--- src/rtl/multicycle_ctrl_pkg.sv ---
// Shared encodings for the multi-cycle RV32I controller and its decode tables.
// MCU_CSR_EN makes the SYSTEM opcode (CSR access) legal.
package ctrl_pkg;

  localparam logic [4:0] OP_LOAD   = 5'b00000;
  localparam logic [4:0] OP_IMM    = 5'b00100;
  localparam logic [4:0] OP_AUIPC  = 5'b00101;
  localparam logic [4:0] OP_STORE  = 5'b01000;
  localparam logic [4:0] OP_OP     = 5'b01100;
  localparam logic [4:0] OP_LUI    = 5'b01101;
  localparam logic [4:0] OP_BRANCH = 5'b11000;
  localparam logic [4:0] OP_JALR   = 5'b11001;
  localparam logic [4:0] OP_JAL    = 5'b11011;
  localparam logic [4:0] OP_SYSTEM = 5'b11100;

  localparam logic [2:0] IMM_TYPE_DEFAULT = 3'd0;
  localparam logic [2:0] IMM_TYPE_SHAMT   = 3'd1;
  localparam logic [2:0] IMM_TYPE_I       = 3'd2;
  localparam logic [2:0] IMM_TYPE_S       = 3'd3;
  localparam logic [2:0] IMM_TYPE_B       = 3'd4;
  localparam logic [2:0] IMM_TYPE_U       = 3'd5;
  localparam logic [2:0] IMM_TYPE_J       = 3'd6;

  localparam logic [1:0] REG_SRC_ALU  = 2'd0;
  localparam logic [1:0] REG_SRC_MEM  = 2'd1;
  localparam logic [1:0] REG_SRC_LINK = 2'd2;
  localparam logic [1:0] REG_SRC_CSR  = 2'd3;

  localparam logic [1:0] ALU_A_RS1  = 2'd0;
  localparam logic [1:0] ALU_A_PC   = 2'd1;
  localparam logic [1:0] ALU_A_ZERO = 2'd3;

`ifdef MCU_CSR_EN
  localparam bit CSR_EN = 1'b1;
`else
  localparam bit CSR_EN = 1'b0;
`endif

  typedef enum logic [2:0] {FETCH, DECODE, EXEC, MEM, WB, TRAP} state_t;

  typedef enum logic [2:0] {
    CLS_ALU, CLS_LOAD, CLS_STORE, CLS_BRANCH, CLS_JUMP, CLS_CSR, CLS_ENV
  } insn_class_t;

endpackage

--- src/rtl/multicycle_ctrl_if.sv ---
// Memory handshake between the controller (master) and the memory port (slave).
interface multicycle_ctrl_if;
  logic memReq;
  logic memWe;
  logic addrSel;
  logic memReady;

  modport master (output memReq, output memWe, output addrSel, input memReady);
  modport slave  (input memReq, input memWe, input addrSel, output memReady);
endinterface

--- src/rtl/multicycle_ctrl_insn_decode.sv ---
// Combinational op/funct3 decode shared with the single-cycle core.
// SYSTEM opcode legality follows MCU_CSR_EN (via ctrl_pkg::CSR_EN).
module insn_decode
  import ctrl_pkg::*;
(
  input  logic [4:0]  op,
  input  logic [2:0]  funct3,
  output logic [2:0]  immCntrl,
  output logic [1:0]  aluSrcA,
  output logic        aluSrcB,
  output logic        useF7,
  output logic        legal,
  output insn_class_t iclass
);

  always_comb begin
    immCntrl = IMM_TYPE_DEFAULT;
    aluSrcA  = ALU_A_RS1;
    useF7    = 1'b0;
    legal    = 1'b1;
    iclass   = CLS_ALU;
    case (op)
      OP_LOAD:   begin immCntrl = IMM_TYPE_I; iclass = CLS_LOAD; end
      OP_STORE:  begin immCntrl = IMM_TYPE_S; iclass = CLS_STORE; end
      OP_IMM: begin
        if (funct3[1:0] == 2'b01) begin
          immCntrl = IMM_TYPE_SHAMT;
          useF7    = 1'b1;
        end else begin
          immCntrl = IMM_TYPE_I;
        end
      end
      OP_OP:     useF7 = 1'b1;
      OP_AUIPC:  begin immCntrl = IMM_TYPE_U; aluSrcA = ALU_A_PC; end
      OP_LUI:    begin immCntrl = IMM_TYPE_U; aluSrcA = ALU_A_ZERO; end
      OP_BRANCH: begin immCntrl = IMM_TYPE_B; iclass = CLS_BRANCH; end
      OP_JAL:    begin immCntrl = IMM_TYPE_J; aluSrcA = ALU_A_PC; iclass = CLS_JUMP; end
      OP_JALR:   begin immCntrl = IMM_TYPE_I; iclass = CLS_JUMP; end
      OP_SYSTEM: begin
        // funct3 == 000 is ECALL/EBREAK, which traps instead of accessing a CSR
        legal    = CSR_EN;
        immCntrl = CSR_EN ? IMM_TYPE_I : IMM_TYPE_DEFAULT;
        iclass   = (funct3 == 3'b000) ? CLS_ENV : CLS_CSR;
      end
      default:   legal = 1'b0;
    endcase
    aluSrcB = (immCntrl != IMM_TYPE_DEFAULT) && (iclass != CLS_BRANCH);
  end

endmodule

--- src/rtl/multicycle_ctrl.sv ---
// Multi-cycle RV32I control sequencer with memory wait timeout and traps.
// Optional CSR/SYSTEM support enabled by defining MCU_CSR_EN.
module multicycle_ctrl
  import ctrl_pkg::*;
#(
  parameter int unsigned MEM_TIMEOUT = 0,
  parameter bit          TRAP_HALT   = 1'b0
) (
  input  logic              clk,
  input  logic              rst,
  multicycle_ctrl_if.master bus,
  input  logic [4:0]        op,
  input  logic [2:0]        funct3,
  input  logic              brTaken,
  output logic              irWrite,
  output logic              pcWrite,
  output logic              pcSrc,
  output logic              regWrite,
  output logic [1:0]        regSrc,
  output logic [2:0]        immCntrl,
  output logic [1:0]        aluSrcA,
  output logic              aluSrcB,
  output logic              useF7,
  output logic              instRetired,
  output logic              illegalOp,
  output logic              busErr
);

  localparam int unsigned CNT_W = (MEM_TIMEOUT == 0) ? 1 : $clog2(MEM_TIMEOUT + 1);
  localparam logic [CNT_W-1:0] CNT_LAST = (MEM_TIMEOUT == 0) ? '0 : CNT_W'(MEM_TIMEOUT - 1);

  state_t           state, state_n;
  logic [CNT_W-1:0] wcnt;
  logic             ready, timeout, dec_active, trap_ill, trap_bus;
  logic [2:0]       dec_imm;
  logic [1:0]       dec_srca;
  logic             dec_srcb, dec_f7, dec_legal;
  insn_class_t      dec_class;

  insn_decode u_dec (
    .op       (op),
    .funct3   (funct3),
    .immCntrl (dec_imm),
    .aluSrcA  (dec_srca),
    .aluSrcB  (dec_srcb),
    .useF7    (dec_f7),
    .legal    (dec_legal),
    .iclass   (dec_class)
  );

  always_comb begin
    state_n     = state;
    bus.memReq  = 1'b0;
    bus.memWe   = 1'b0;
    bus.addrSel = 1'b0;
    irWrite     = 1'b0;
    pcWrite     = 1'b0;
    pcSrc       = 1'b0;
    regWrite    = 1'b0;
    regSrc      = REG_SRC_ALU;
    instRetired = 1'b0;
    trap_ill    = 1'b0;
    trap_bus    = 1'b0;
    ready       = bus.memReady & ~rst;
    // memReady on the last permitted wait cycle wins over the timeout
    timeout     = (MEM_TIMEOUT != 0) && !ready && (wcnt == CNT_LAST);
    dec_active  = state inside {DECODE, EXEC, MEM, WB};
    immCntrl    = dec_active ? dec_imm  : '0;
    aluSrcA     = dec_active ? dec_srca : '0;
    aluSrcB     = dec_active && dec_srcb;
    useF7       = dec_active && dec_f7;
    case (state)
      FETCH: begin
        bus.memReq = 1'b1;
        if (ready) begin
          irWrite = 1'b1;
          pcWrite = 1'b1;
          state_n = DECODE;
        end else if (timeout) begin
          trap_bus = 1'b1;
          state_n  = TRAP;
        end
      end
      DECODE: begin
        if (dec_legal) state_n = EXEC;
        else begin
          trap_ill = 1'b1;
          state_n  = TRAP;
        end
      end
      EXEC: begin
        case (dec_class)
          CLS_BRANCH: begin
            pcWrite = brTaken; pcSrc = 1'b1; instRetired = 1'b1; state_n = FETCH;
          end
          CLS_JUMP: begin
            regWrite = 1'b1; regSrc = REG_SRC_LINK; pcWrite = 1'b1; pcSrc = 1'b1;
            instRetired = 1'b1; state_n = FETCH;
          end
          CLS_LOAD, CLS_STORE: state_n = MEM;
          CLS_ENV: begin trap_ill = 1'b1; state_n = TRAP; end
          default: state_n = WB;
        endcase
      end
      MEM: begin
        bus.memReq  = 1'b1;
        bus.addrSel = 1'b1;
        bus.memWe   = (dec_class == CLS_STORE);
        if (ready) begin
          if (dec_class == CLS_STORE) begin
            instRetired = 1'b1;
            state_n     = FETCH;
          end else begin
            state_n = WB;
          end
        end else if (timeout) begin
          trap_bus = 1'b1;
          state_n  = TRAP;
        end
      end
      WB: begin
        regWrite    = 1'b1;
        instRetired = 1'b1;
        state_n     = FETCH;
        if (dec_class == CLS_LOAD)     regSrc = REG_SRC_MEM;
        else if (dec_class == CLS_CSR) regSrc = REG_SRC_CSR;
      end
      TRAP:    state_n = TRAP_HALT ? TRAP : FETCH;
      default: state_n = FETCH;
    endcase
  end

  always_ff @(posedge clk) begin
    if (rst) begin
      state     <= FETCH;
      wcnt      <= '0;
      illegalOp <= 1'b0;
      busErr    <= 1'b0;
    end else begin
      state     <= state_n;
      illegalOp <= trap_ill;
      busErr    <= trap_bus;
      if (state_n != state) wcnt <= '0;
      else if ((MEM_TIMEOUT != 0) && !ready && (state == FETCH || state == MEM))
        wcnt <= wcnt + CNT_W'(1);
    end
  end

endmodule

--- src/flat_wrapper.sv ---
// flat-port wrapper written by rule: the top's interface ports become plain ports
module multicycle_ctrl_flat import ctrl_pkg::*;
#(
  parameter int unsigned MEM_TIMEOUT = 0,
  parameter bit          TRAP_HALT   = 1'b0
)
  (clk, rst, op, funct3, brTaken, irWrite, pcWrite, pcSrc, regWrite, regSrc, immCntrl, aluSrcA, aluSrcB, useF7, instRetired, illegalOp, busErr, bus_memReq, bus_memWe, bus_addrSel, bus_memReady);
  multicycle_ctrl_if bus_i ();
  input  logic clk;
  input  logic rst;
  input  logic [4:0] op;
  input  logic [2:0] funct3;
  input  logic brTaken;
  output logic irWrite;
  output logic pcWrite;
  output logic pcSrc;
  output logic regWrite;
  output logic [1:0] regSrc;
  output logic [2:0] immCntrl;
  output logic [1:0] aluSrcA;
  output logic aluSrcB;
  output logic useF7;
  output logic instRetired;
  output logic illegalOp;
  output logic busErr;
  output wire logic [$bits(bus_i.memReq)-1:0] bus_memReq;
  output wire logic [$bits(bus_i.memWe)-1:0] bus_memWe;
  output wire logic [$bits(bus_i.addrSel)-1:0] bus_addrSel;
  input wire logic [$bits(bus_i.memReady)-1:0] bus_memReady;
  assign bus_memReq = bus_i.memReq;
  assign bus_memWe = bus_i.memWe;
  assign bus_addrSel = bus_i.addrSel;
  assign bus_i.memReady = bus_memReady;
  multicycle_ctrl #(.MEM_TIMEOUT(MEM_TIMEOUT), .TRAP_HALT(TRAP_HALT)) u_core (.clk(clk), .rst(rst), .bus(bus_i), .op(op), .funct3(funct3), .brTaken(brTaken), .irWrite(irWrite), .pcWrite(pcWrite), .pcSrc(pcSrc), .regWrite(regWrite), .regSrc(regSrc), .immCntrl(immCntrl), .aluSrcA(aluSrcA), .aluSrcB(aluSrcB), .useF7(useF7), .instRetired(instRetired), .illegalOp(illegalOp), .busErr(busErr));
endmodule
--- config.mk ---
export PLATFORM = asap7
export DESIGN_NAME = multicycle_ctrl_flat
export DESIGN_NICKNAME = d
export VERILOG_FILES = /design/src/rtl/multicycle_ctrl_pkg.sv /design/src/rtl/multicycle_ctrl_if.sv /design/src/rtl/multicycle_ctrl_insn_decode.sv /design/src/rtl/multicycle_ctrl.sv /design/src/flat_wrapper.sv
export SDC_FILE = /design/constraint.sdc
export NUM_CORES = 1
export LEC_CHECK = 0
export BUFFER_PORTS_ARGS = -buffer_cell BUFx2_ASAP7_75t_R
export CELL_PAD_IN_SITES_DETAIL_PLACEMENT = 1
export CELL_PAD_IN_SITES_GLOBAL_PLACEMENT = 2
export CORE_MARGIN = 1
export CORE_UTILIZATION = 29
export CORNER = BC
export DETAILED_ROUTE_END_ITERATION = 10
export GPL_TIMING_DRIVEN = 0
export PLACE_DENSITY_LB_ADDON = 0.1
export SLEW_MARGIN = 20
export SYNTH_ARGS = -nofsm -noshare
export SYNTH_HDL_FRONTEND = slang
export SYNTH_HIERARCHICAL = 1
export SYNTH_MINIMUM_KEEP_SIZE = 0
export SYNTH_SLANG_ARGS = --single-unit
--- constraint.sdc ---
# times in ps, capacitances in fF
create_clock -name clk -period 250 [get_ports clk]
set_clock_uncertainty 15 [all_clocks]
set_input_delay 12.5 -clock clk [delete_from_list [all_inputs] [get_ports clk]]
set_output_delay 12.5 -clock clk [all_outputs]
set_load 0.5 [all_outputs]
==> results of run 1 <==
[state kept, by name, summed over array words and instances (netlist names)]
signal / cells
u_core/illegalOp: 1
u_core/state: 3
[through the flow]
step	util, %	total power, uW	instances	area, um^2
2_1_floorplan	-	84.9	109	11.5
3_3_place_gp	38.2	100	182	14.9
3_5_place_dp	38.2	101	182	14.9
4_1_cts	39.3	127	188	15.3
5_1_grt	39.3	131	188	15.3
6_report	39.3	126	188	15.3
[layer usage]
metal / vias up / part of all wire (%)
M1: 442 / -
M2: 525 / 46
M3: 42 / 43
M4: 15 / 7.5
M5: 0 / 3.4
M6: 0 / 0
M7: - / 0
[placed cells by master, fill, tap and decap left out, drive strengths merged]
cell type | synthesis | final
OA221 | 1 | 1
INV | 16 | 16
OA31 | 1 | 1
AND5 | 1 | 1
BUF | 8 | 41
AND4 | 6 | 6
NAND3 | 1 | 1
OAI21 | 4 | 4
AND3 | 10 | 10
XNOR2 | 4 | 4
AO31 | 1 | 1
TIELO | 1 | 1
NOR2 | 6 | 6
OR3 | 6 | 6
OA21 | 4 | 4
OA211 | 2 | 2
AOI211 | 1 | 1
OR4 | 1 | 1
AO21 | 8 | 8
OR2 | 3 | 3
AOI21 | 2 | 2
AND2 | 10 | 10
OR5 | 1 | 1
NAND2 | 5 | 5
DFFHQN | 4 | 4
OA33 | 1 | 1
AO32 | 1 | 1
[logic make-up (layout without fill, tap and decap cells)]
logic type / count (synthesis) / count (layout) / synth area share (%)
other: 1 / 1 / 0.379
XOR/XNOR: 4 / 4 / 5.56
AO/OA/AOI/OAI: 26 / 26 / 27.4
buffers and inverters: 24 / 57 / 15.5
flip-flops: 4 / 4 / 10.1
AND/OR/NAND/NOR: 50 / 50 / 41.0
[cells in the mapped netlist (2+ instances only)]
master	instances	area share, %
BUFx6f	5	6.3
AND2x2	10	7.6
OAI21x1	4	4.0
AND4x1	6	5.3
AND3x1	10	7.6
OA21x2	4	3.5
NAND2x1	4	3.0
OR3x1	5	3.8
NOR2x1	5	3.8
DFFHQNx1	4	10
OA211x2	2	2.0
OR2x2	3	2.3
AOI21x1	2	2.0
INVx1	13	4.9
XNOR2x2	4	5.6
AO21x1	8	6.1
[layout make-up]
cell class                 instances  area (um^2)  share of cell area, %
sequential                         4         1.17                   7.63
tap                               46         1.34                   8.77
timing repair buffer              30         2.19                   14.3
buffer                             8         1.01                   6.58
inverter                          16        0.787                   5.15
clock buffer                       3        0.219                   1.43
tie                                1       0.0437                  0.286
multi-input combinational         80         8.54                   55.9
[worst paths after layout]
path / from / endpoint / cells past startpoint
setup reg to reg: u_core/state[2] / u_core/state[0] / 5
setup / recovery: op[0] / instRetired / 9
hold / removal: rst / u_core/illegalOp / 4
hold reg to reg: u_core/state[1] / u_core/illegalOp / 3
[worst max-delay path, stage by stage]
cell and delay, ps:
BUFx2 15, BUFx6f 17, NAND2x1 15, AOI211x1 32, INVx1 20, AND3x1 26, AND4x1 23, OR3x2 13
BUFx2 12
[where the power goes]
part	leakage (uW)	switching (uW)	internal [uW]	total, uW
clock	0.000130	9.15	15.8	24.9
sequential	0.000652	0.940	27.8	28.7
combinational	0.00955	36.0	35.9	72.0
total	0.0103	46.1	79.5	126
==> reports/qor.yml, run 1 <==
detailed_routing:
  via_per_inst: 5.45
  wl_per_cell_um: 1.41
  drt_first_pass_iters: 2
  route.m3.wl_um: 113
  drc: 0
  ant_nets: 0
  drt_iter0_drc: 21
  wl_m4_um: 20
  routed_wl_um: 265
  routedLengthm2_um: 122
  via_count: 1024
critical_path:
  arrival_ps: 189
  crit_required_ps: 223
  path_max_fanout: 10
  start_kind: "primary input"
  reg2reg_slack_ps: 82
  worst_setup_path_end_kind: "output pin"
  worstSetupPathType: "in2out"
synth:
  synth-async-reset-ratio_pct: 0
  ys_seq_elements: 4
  synth_area_um2: 11.5
  ys.warnings.count: 34
  syn_avg_cell_area_um2: 0.106
  ys_seq_area_share_pct: 10.1
  synth_cell_types: 36
  synthCells: 109
  synth_nets: 121
  synth-main-ff-cell: "DFFHQNx1"
placement:
  dp_hpwl_um: 224
  gp_routability_congestion: 0.473
  pre_cts_ws_ps: 33.5
  portBuffers: 27
sta:
  timing.final.crit_share_pct: 86.4
  worst_hold_slack_ps: 6.11
  period_needed_ps: 216
  tns_ps: 0
  setup_slack_ps: 33.9
  slew_violations: 0
  tightestPinTransition_ps: 56.4
  rsz0062_at_grt: "no"
  final_hold_viol_count: 0
  worst_slew_margin_rel_pct: 82.4
  setup_viol: 0
  max_freq_mhz: 4630
power_and_ir_drop:
  p_per_area_nw_per_um2: 8210
  p_leak_uw: 0.0103
  ir_drop_uv: 944
global_route:
  grt_max_degree: 11
  overflow: 0
  grtUsageTotal_pct: 4.85
  grt-busiest-layer: "M2"
  use_m4_pct: 1.95
  m3_usage_pct: 9.06
  grt_pass1_wl_um: 433
  grt_use_m2_pct: 11.2
  grt_pass1_vias: 1058
clock_tree:
  ctsResizeCount: 0
  clkTransAtPathRegs_ps: 7
  postCtsSetupBuffers: 0
  clk_latency_ps: 25
  cts_made_buffers: 3
  clk_path_buf_depth: 2
  cts_tree: "done"
  cts_max_level: 1
  numClockSinks: 4
  root_buffer: "BUFx2"
  hold_buffers: 3
final_layout:
  nFillCells: 288
  nets: 156
  antenna_cells: 0
  drive_gt1_share_pct: 52.1
  area_delta_synth_final_pct: 32.5
outcome:
  status: "finished, final reports clean"
die:
  die_w_um: 8.31
  pin_count: 31
  die_area_um2: 69.1
  core-area_um2: 38.9
  initial_core_util_pct: 29.7
  num_rows: 23
  fp.dieH_um: 8.31
min_path:
  hold_path.class: "in2reg"
run:
  cap_violations: 0
No activity file was read; power rests on OpenSTA's default activity.
==> inputs of run 2 (changes only) <==
Settings changed: CORE_UTILIZATION 29 to 27, SYNTH_HIERARCHICAL 1 to not set, SYNTH_MINIMUM_KEEP_SIZE 0 to not set.
==> run 2 against run 1 <==
Net effect: final cell count decreased by 15%; utilization decreased by 0.69 points; critical path depth decreased by 3; setup slack improved by 21 ps; largest cell class unchanged; highest routed layer unchanged.
==> reports/qor.yml, run 2 <==
outcome:
  status: "finished, final reports clean"
final_layout:
  largestRegisters: "u_core.state: 3 flops, u_core.illegalOp: 1 flops"
  nFillCells: 245  # -15%
  drive_gt1_share_pct: 52.5  # +0.43 points
  layout_common_cells: "BUFx2, AND3x1, INVx1, OA21x2, AND2x2"
  largest_reg_flops: 3  # unchanged
  multi_input_area_um2: 7.01  # -18%
  final_common_cell: "BUFx2"
  largest_register: "u_core.state"
  antenna_cells: 0  # unchanged
  nets: 132  # -15%
  regArea_um2: 1.17  # unchanged
  utilization_pct: 38.6  # -0.69 points
  area_delta_synth_final_pct: 36.5
synth:
  synth_area_um2: 9.36  # -19%
  ys_seq_elements: 4  # unchanged
  synth_cell_types: 27  # -25%
  yosysMostFrequentCell: "AND3x1"
  synthCells: 88  # -19%
  synth-async-reset-ratio_pct: 0  # unchanged
  synth.area.top_cells: "DFFHQNx1, AND3x1, OA21x2, AND2x2, INVx1"
  ys_seq_area_share_pct: 12.5  # +2.4 points
  synth_nets: 100  # -17%
  synth_top_area_share_pct: 12.5  # +2.4 points
  synth_top_cell_by_area: "DFFHQNx1"
  ys.warnings.count: 1  # -97%
  synth-main-ff-cell: "DFFHQNx1"
  yosys-top-cells-count: "AND3x1, INVx1, OA21x2"
  syn_avg_cell_area_um2: 0.106  # +0.40%
clock_tree:
  numClockSinks: 4  # unchanged
  ctsResizeCount: 0  # unchanged
  cts_made_buffers: 3  # unchanged
  clkTransAtPathRegs_ps: 7  # about the same
  cts_tree: "done"
  cts_max_level: 1  # unchanged
  clk_latency_ps: 25  # about the same
  root_buffer: "BUFx2"
  clk_path_buf_depth: 2  # unchanged
global_route:
  overflow: 0  # unchanged
  grt_pass1_vias: 871  # -18%
  grt_pass1_wl_um: 357  # -18%
  grt_max_degree: 11  # unchanged
  grtUsageTotal_pct: 4.49  # -0.36 points
sta:
  slew_violations: 0  # unchanged
  max_freq_mhz: 5110  # +10%
  final_hold_viol_count: 0  # unchanged
  timing.final.crit_share_pct: 78.2  # -8.2 points
  period_needed_ps: 196  # -20.5 ps
  rsz0062_at_grt: "no"
  worst_slew_margin_rel_pct: 85.9  # +3.6 points
  tightestPinTransition_ps: 45.0  # -11.4 ps
  tns_ps: 0  # unchanged
  setup_viol: 0  # unchanged
critical_path:
  arrival_ps: 168  # -21 ps
  crit_chain: "INVx1 > AND3x1 > BUFx3 > AND3x4 > AO221x1 > BUFx2"
  path_max_fanout: 7  # -3
  crit_required_ps: 223  # about the same
  worstSetupPathType: "reg2out"
  r2r-end: "u_core.state[0]"
  worst-path-buf-inv: 3  # -1
  regToRegStartpoint: "u_core.state[1]"
  start_kind: "flop"
  cpPeakStageDelay_ps: 42  # +9 ps
  crit_slowest_cell: "DFFHQNx1"
  crit_family: "buffers and inverters"
  worst_setup_path_end_kind: "output pin"
  reg2reg_slack_ps: 85  # +3 ps
  r2r_cells: 4  # -1
min_path:
  hold_path.class: "in2reg"
  hold_start: "rst"
  whs_path_depth: 4  # unchanged
  holdPathEnd: "u_core.state[1]"
detailed_routing:
  via_per_inst: 5.74  # +5.3%
  drt_iter0_drc: 13  # -38%
  wl_per_cell_um: 1.43  # +1.5%
  routedLengthm2_um: 92  # -25%
  routed_wl_um: 229  # -14%
  drt_first_pass_iters: 3  # +1
  via_count: 918  # -10%
  route.m3.wl_um: 101  # -11%
  wl_m4_um: 24  # +20%
  ant_nets: 0  # unchanged
  drc: 0  # unchanged
power_and_ir_drop:
  p_seq_share_pct: 27.0  # +4.1 points
  p_comb_share_pct: 49.8  # -7.5 points
  p_int_uw: 70.2  # -12%
  p_leak_uw: 0.00803  # -22%
  p_sw_share_pct: 34.2  # -2.6 points
  p_clk_share_pct: 23.2  # +3.4 points
  p_switching_uw: 36.5  # -21%
  p_per_area_nw_per_um2: 8350  # +1.7%
  ir_drop_uv: 3940  # +320%
die:
  num_rows: 21  # -8.7%
  die_area_um2: 62.2  # -9.9%
  fp.dieH_um: 7.89  # -5.1%
  die_w_um: 7.89  # -5.1%
  initial_core_util_pct: 28.3  # -1.4 points
  core-area_um2: 33.1  # -15%
  pin_count: 31  # unchanged
placement:
  portBuffers: 26  # -3.7%
  dp_hpwl_um: 197  # -12%
  gp_routability_congestion: 0.496  # +4.9%
run:
  cap_violations: 0  # unchanged
## run 2: changes by cell type after synthesis, sizes merged, moves of 3 or more
cell / delta
AND4: -5
AND3: +4
AND2: -3
NAND2: -4
AO21: -5
OA21: +5
XNOR2: -3
INV: -4
AO221: +3
## run 2: power groups by stage
| stage | sequential, uW | combinational, uW | clock [uW] |
|---|---|---|---|
| floorplan | 29.1 | 39.9 | 0 |
| global placement | 29.2 | 53.0 | 0 |
| detailed placement | 29.3 | 53.1 | 0 |
| CTS | 28.8 | 53.6 | 24.9 |
| global route | 28.9 | 55.8 | 25.6 |
| finish | 28.8 | 53.2 | 24.7 |
## run 2: timing repair
item,in CTS,in global routing
setup buffers,0,0
hold buffers,1,0
hold endpoints to repair,2,0
## run 2: layer usage
metal | vias to the layer above | global-route usage (%) | part of all wire [%]
M1 | 374 | - | -
M2 | 495 | 9.34 | 40
M3 | 37 | 8.78 | 44
M4 | 12 | 2.01 | 10
M5 | 0 | 1.87 | 4.4
M6 | 0 | 0 | 0
M7 | - | 0 | 0
## run 2: metrics by stage
step	area [um^2]	cells	hold WS (ps)	power [uW]	setup slack (ps)
after global routing	12.8	160	5.98	110	49.4
after global placement	12.5	156	20.3	82.2	81.8
after CTS	12.8	160	5.64	107	53.8
after detailed placement	12.5	156	20.6	82.4	80.8
after floorplan	9.36	88	3.56	69.0	92.5
final	12.8	160	5.37	107	54.4
## run 2: worst max path at each step
stage | to | slack (ps) | startpoint | depth (start not counted)
after floorplan | u_core.state[0] | 92 | u_core.state[1] | 4
after global placement | instRetired | 82 | u_core.state[0] | 6
after detailed placement | instRetired | 81 | u_core.state[0] | 6
after CTS | instRetired | 54 | u_core.state[0] | 6
after global routing | instRetired | 49 | u_core.state[0] | 6
final | instRetired | 54 | u_core.state[0] | 6
## run 2: cell families after synthesis
logic type      count (synthesis)  share of synthesized area (%)
simple gates                   36                           35.7
compound gates                 28                           37.5
buf+inv                        18                           12.1
flops                           4                           12.5
xor+xnor                        1                           1.71
other cells                     1                          0.467
## run 2: layout make-up
cell class / count / share of cell area, %
Multi-Input combinational cell: 65 / 54.9
Timing Repair Buffer: 27 / 15.4
Tap cell: 42 / 9.59
Sequential cell: 4 / 9.13
Buffer: 6 / 4.79
Inverter: 12 / 4.11
Clock buffer: 3 / 1.71
Tie cell: 1 / 0.342
## run 2: worst reg2reg max path, stage delays in order (launching register included)
cell,delay [ps]
DFFHQNx1,42
INVx1,12
AND3x1,35
AND3x1,29
OA31x2,22
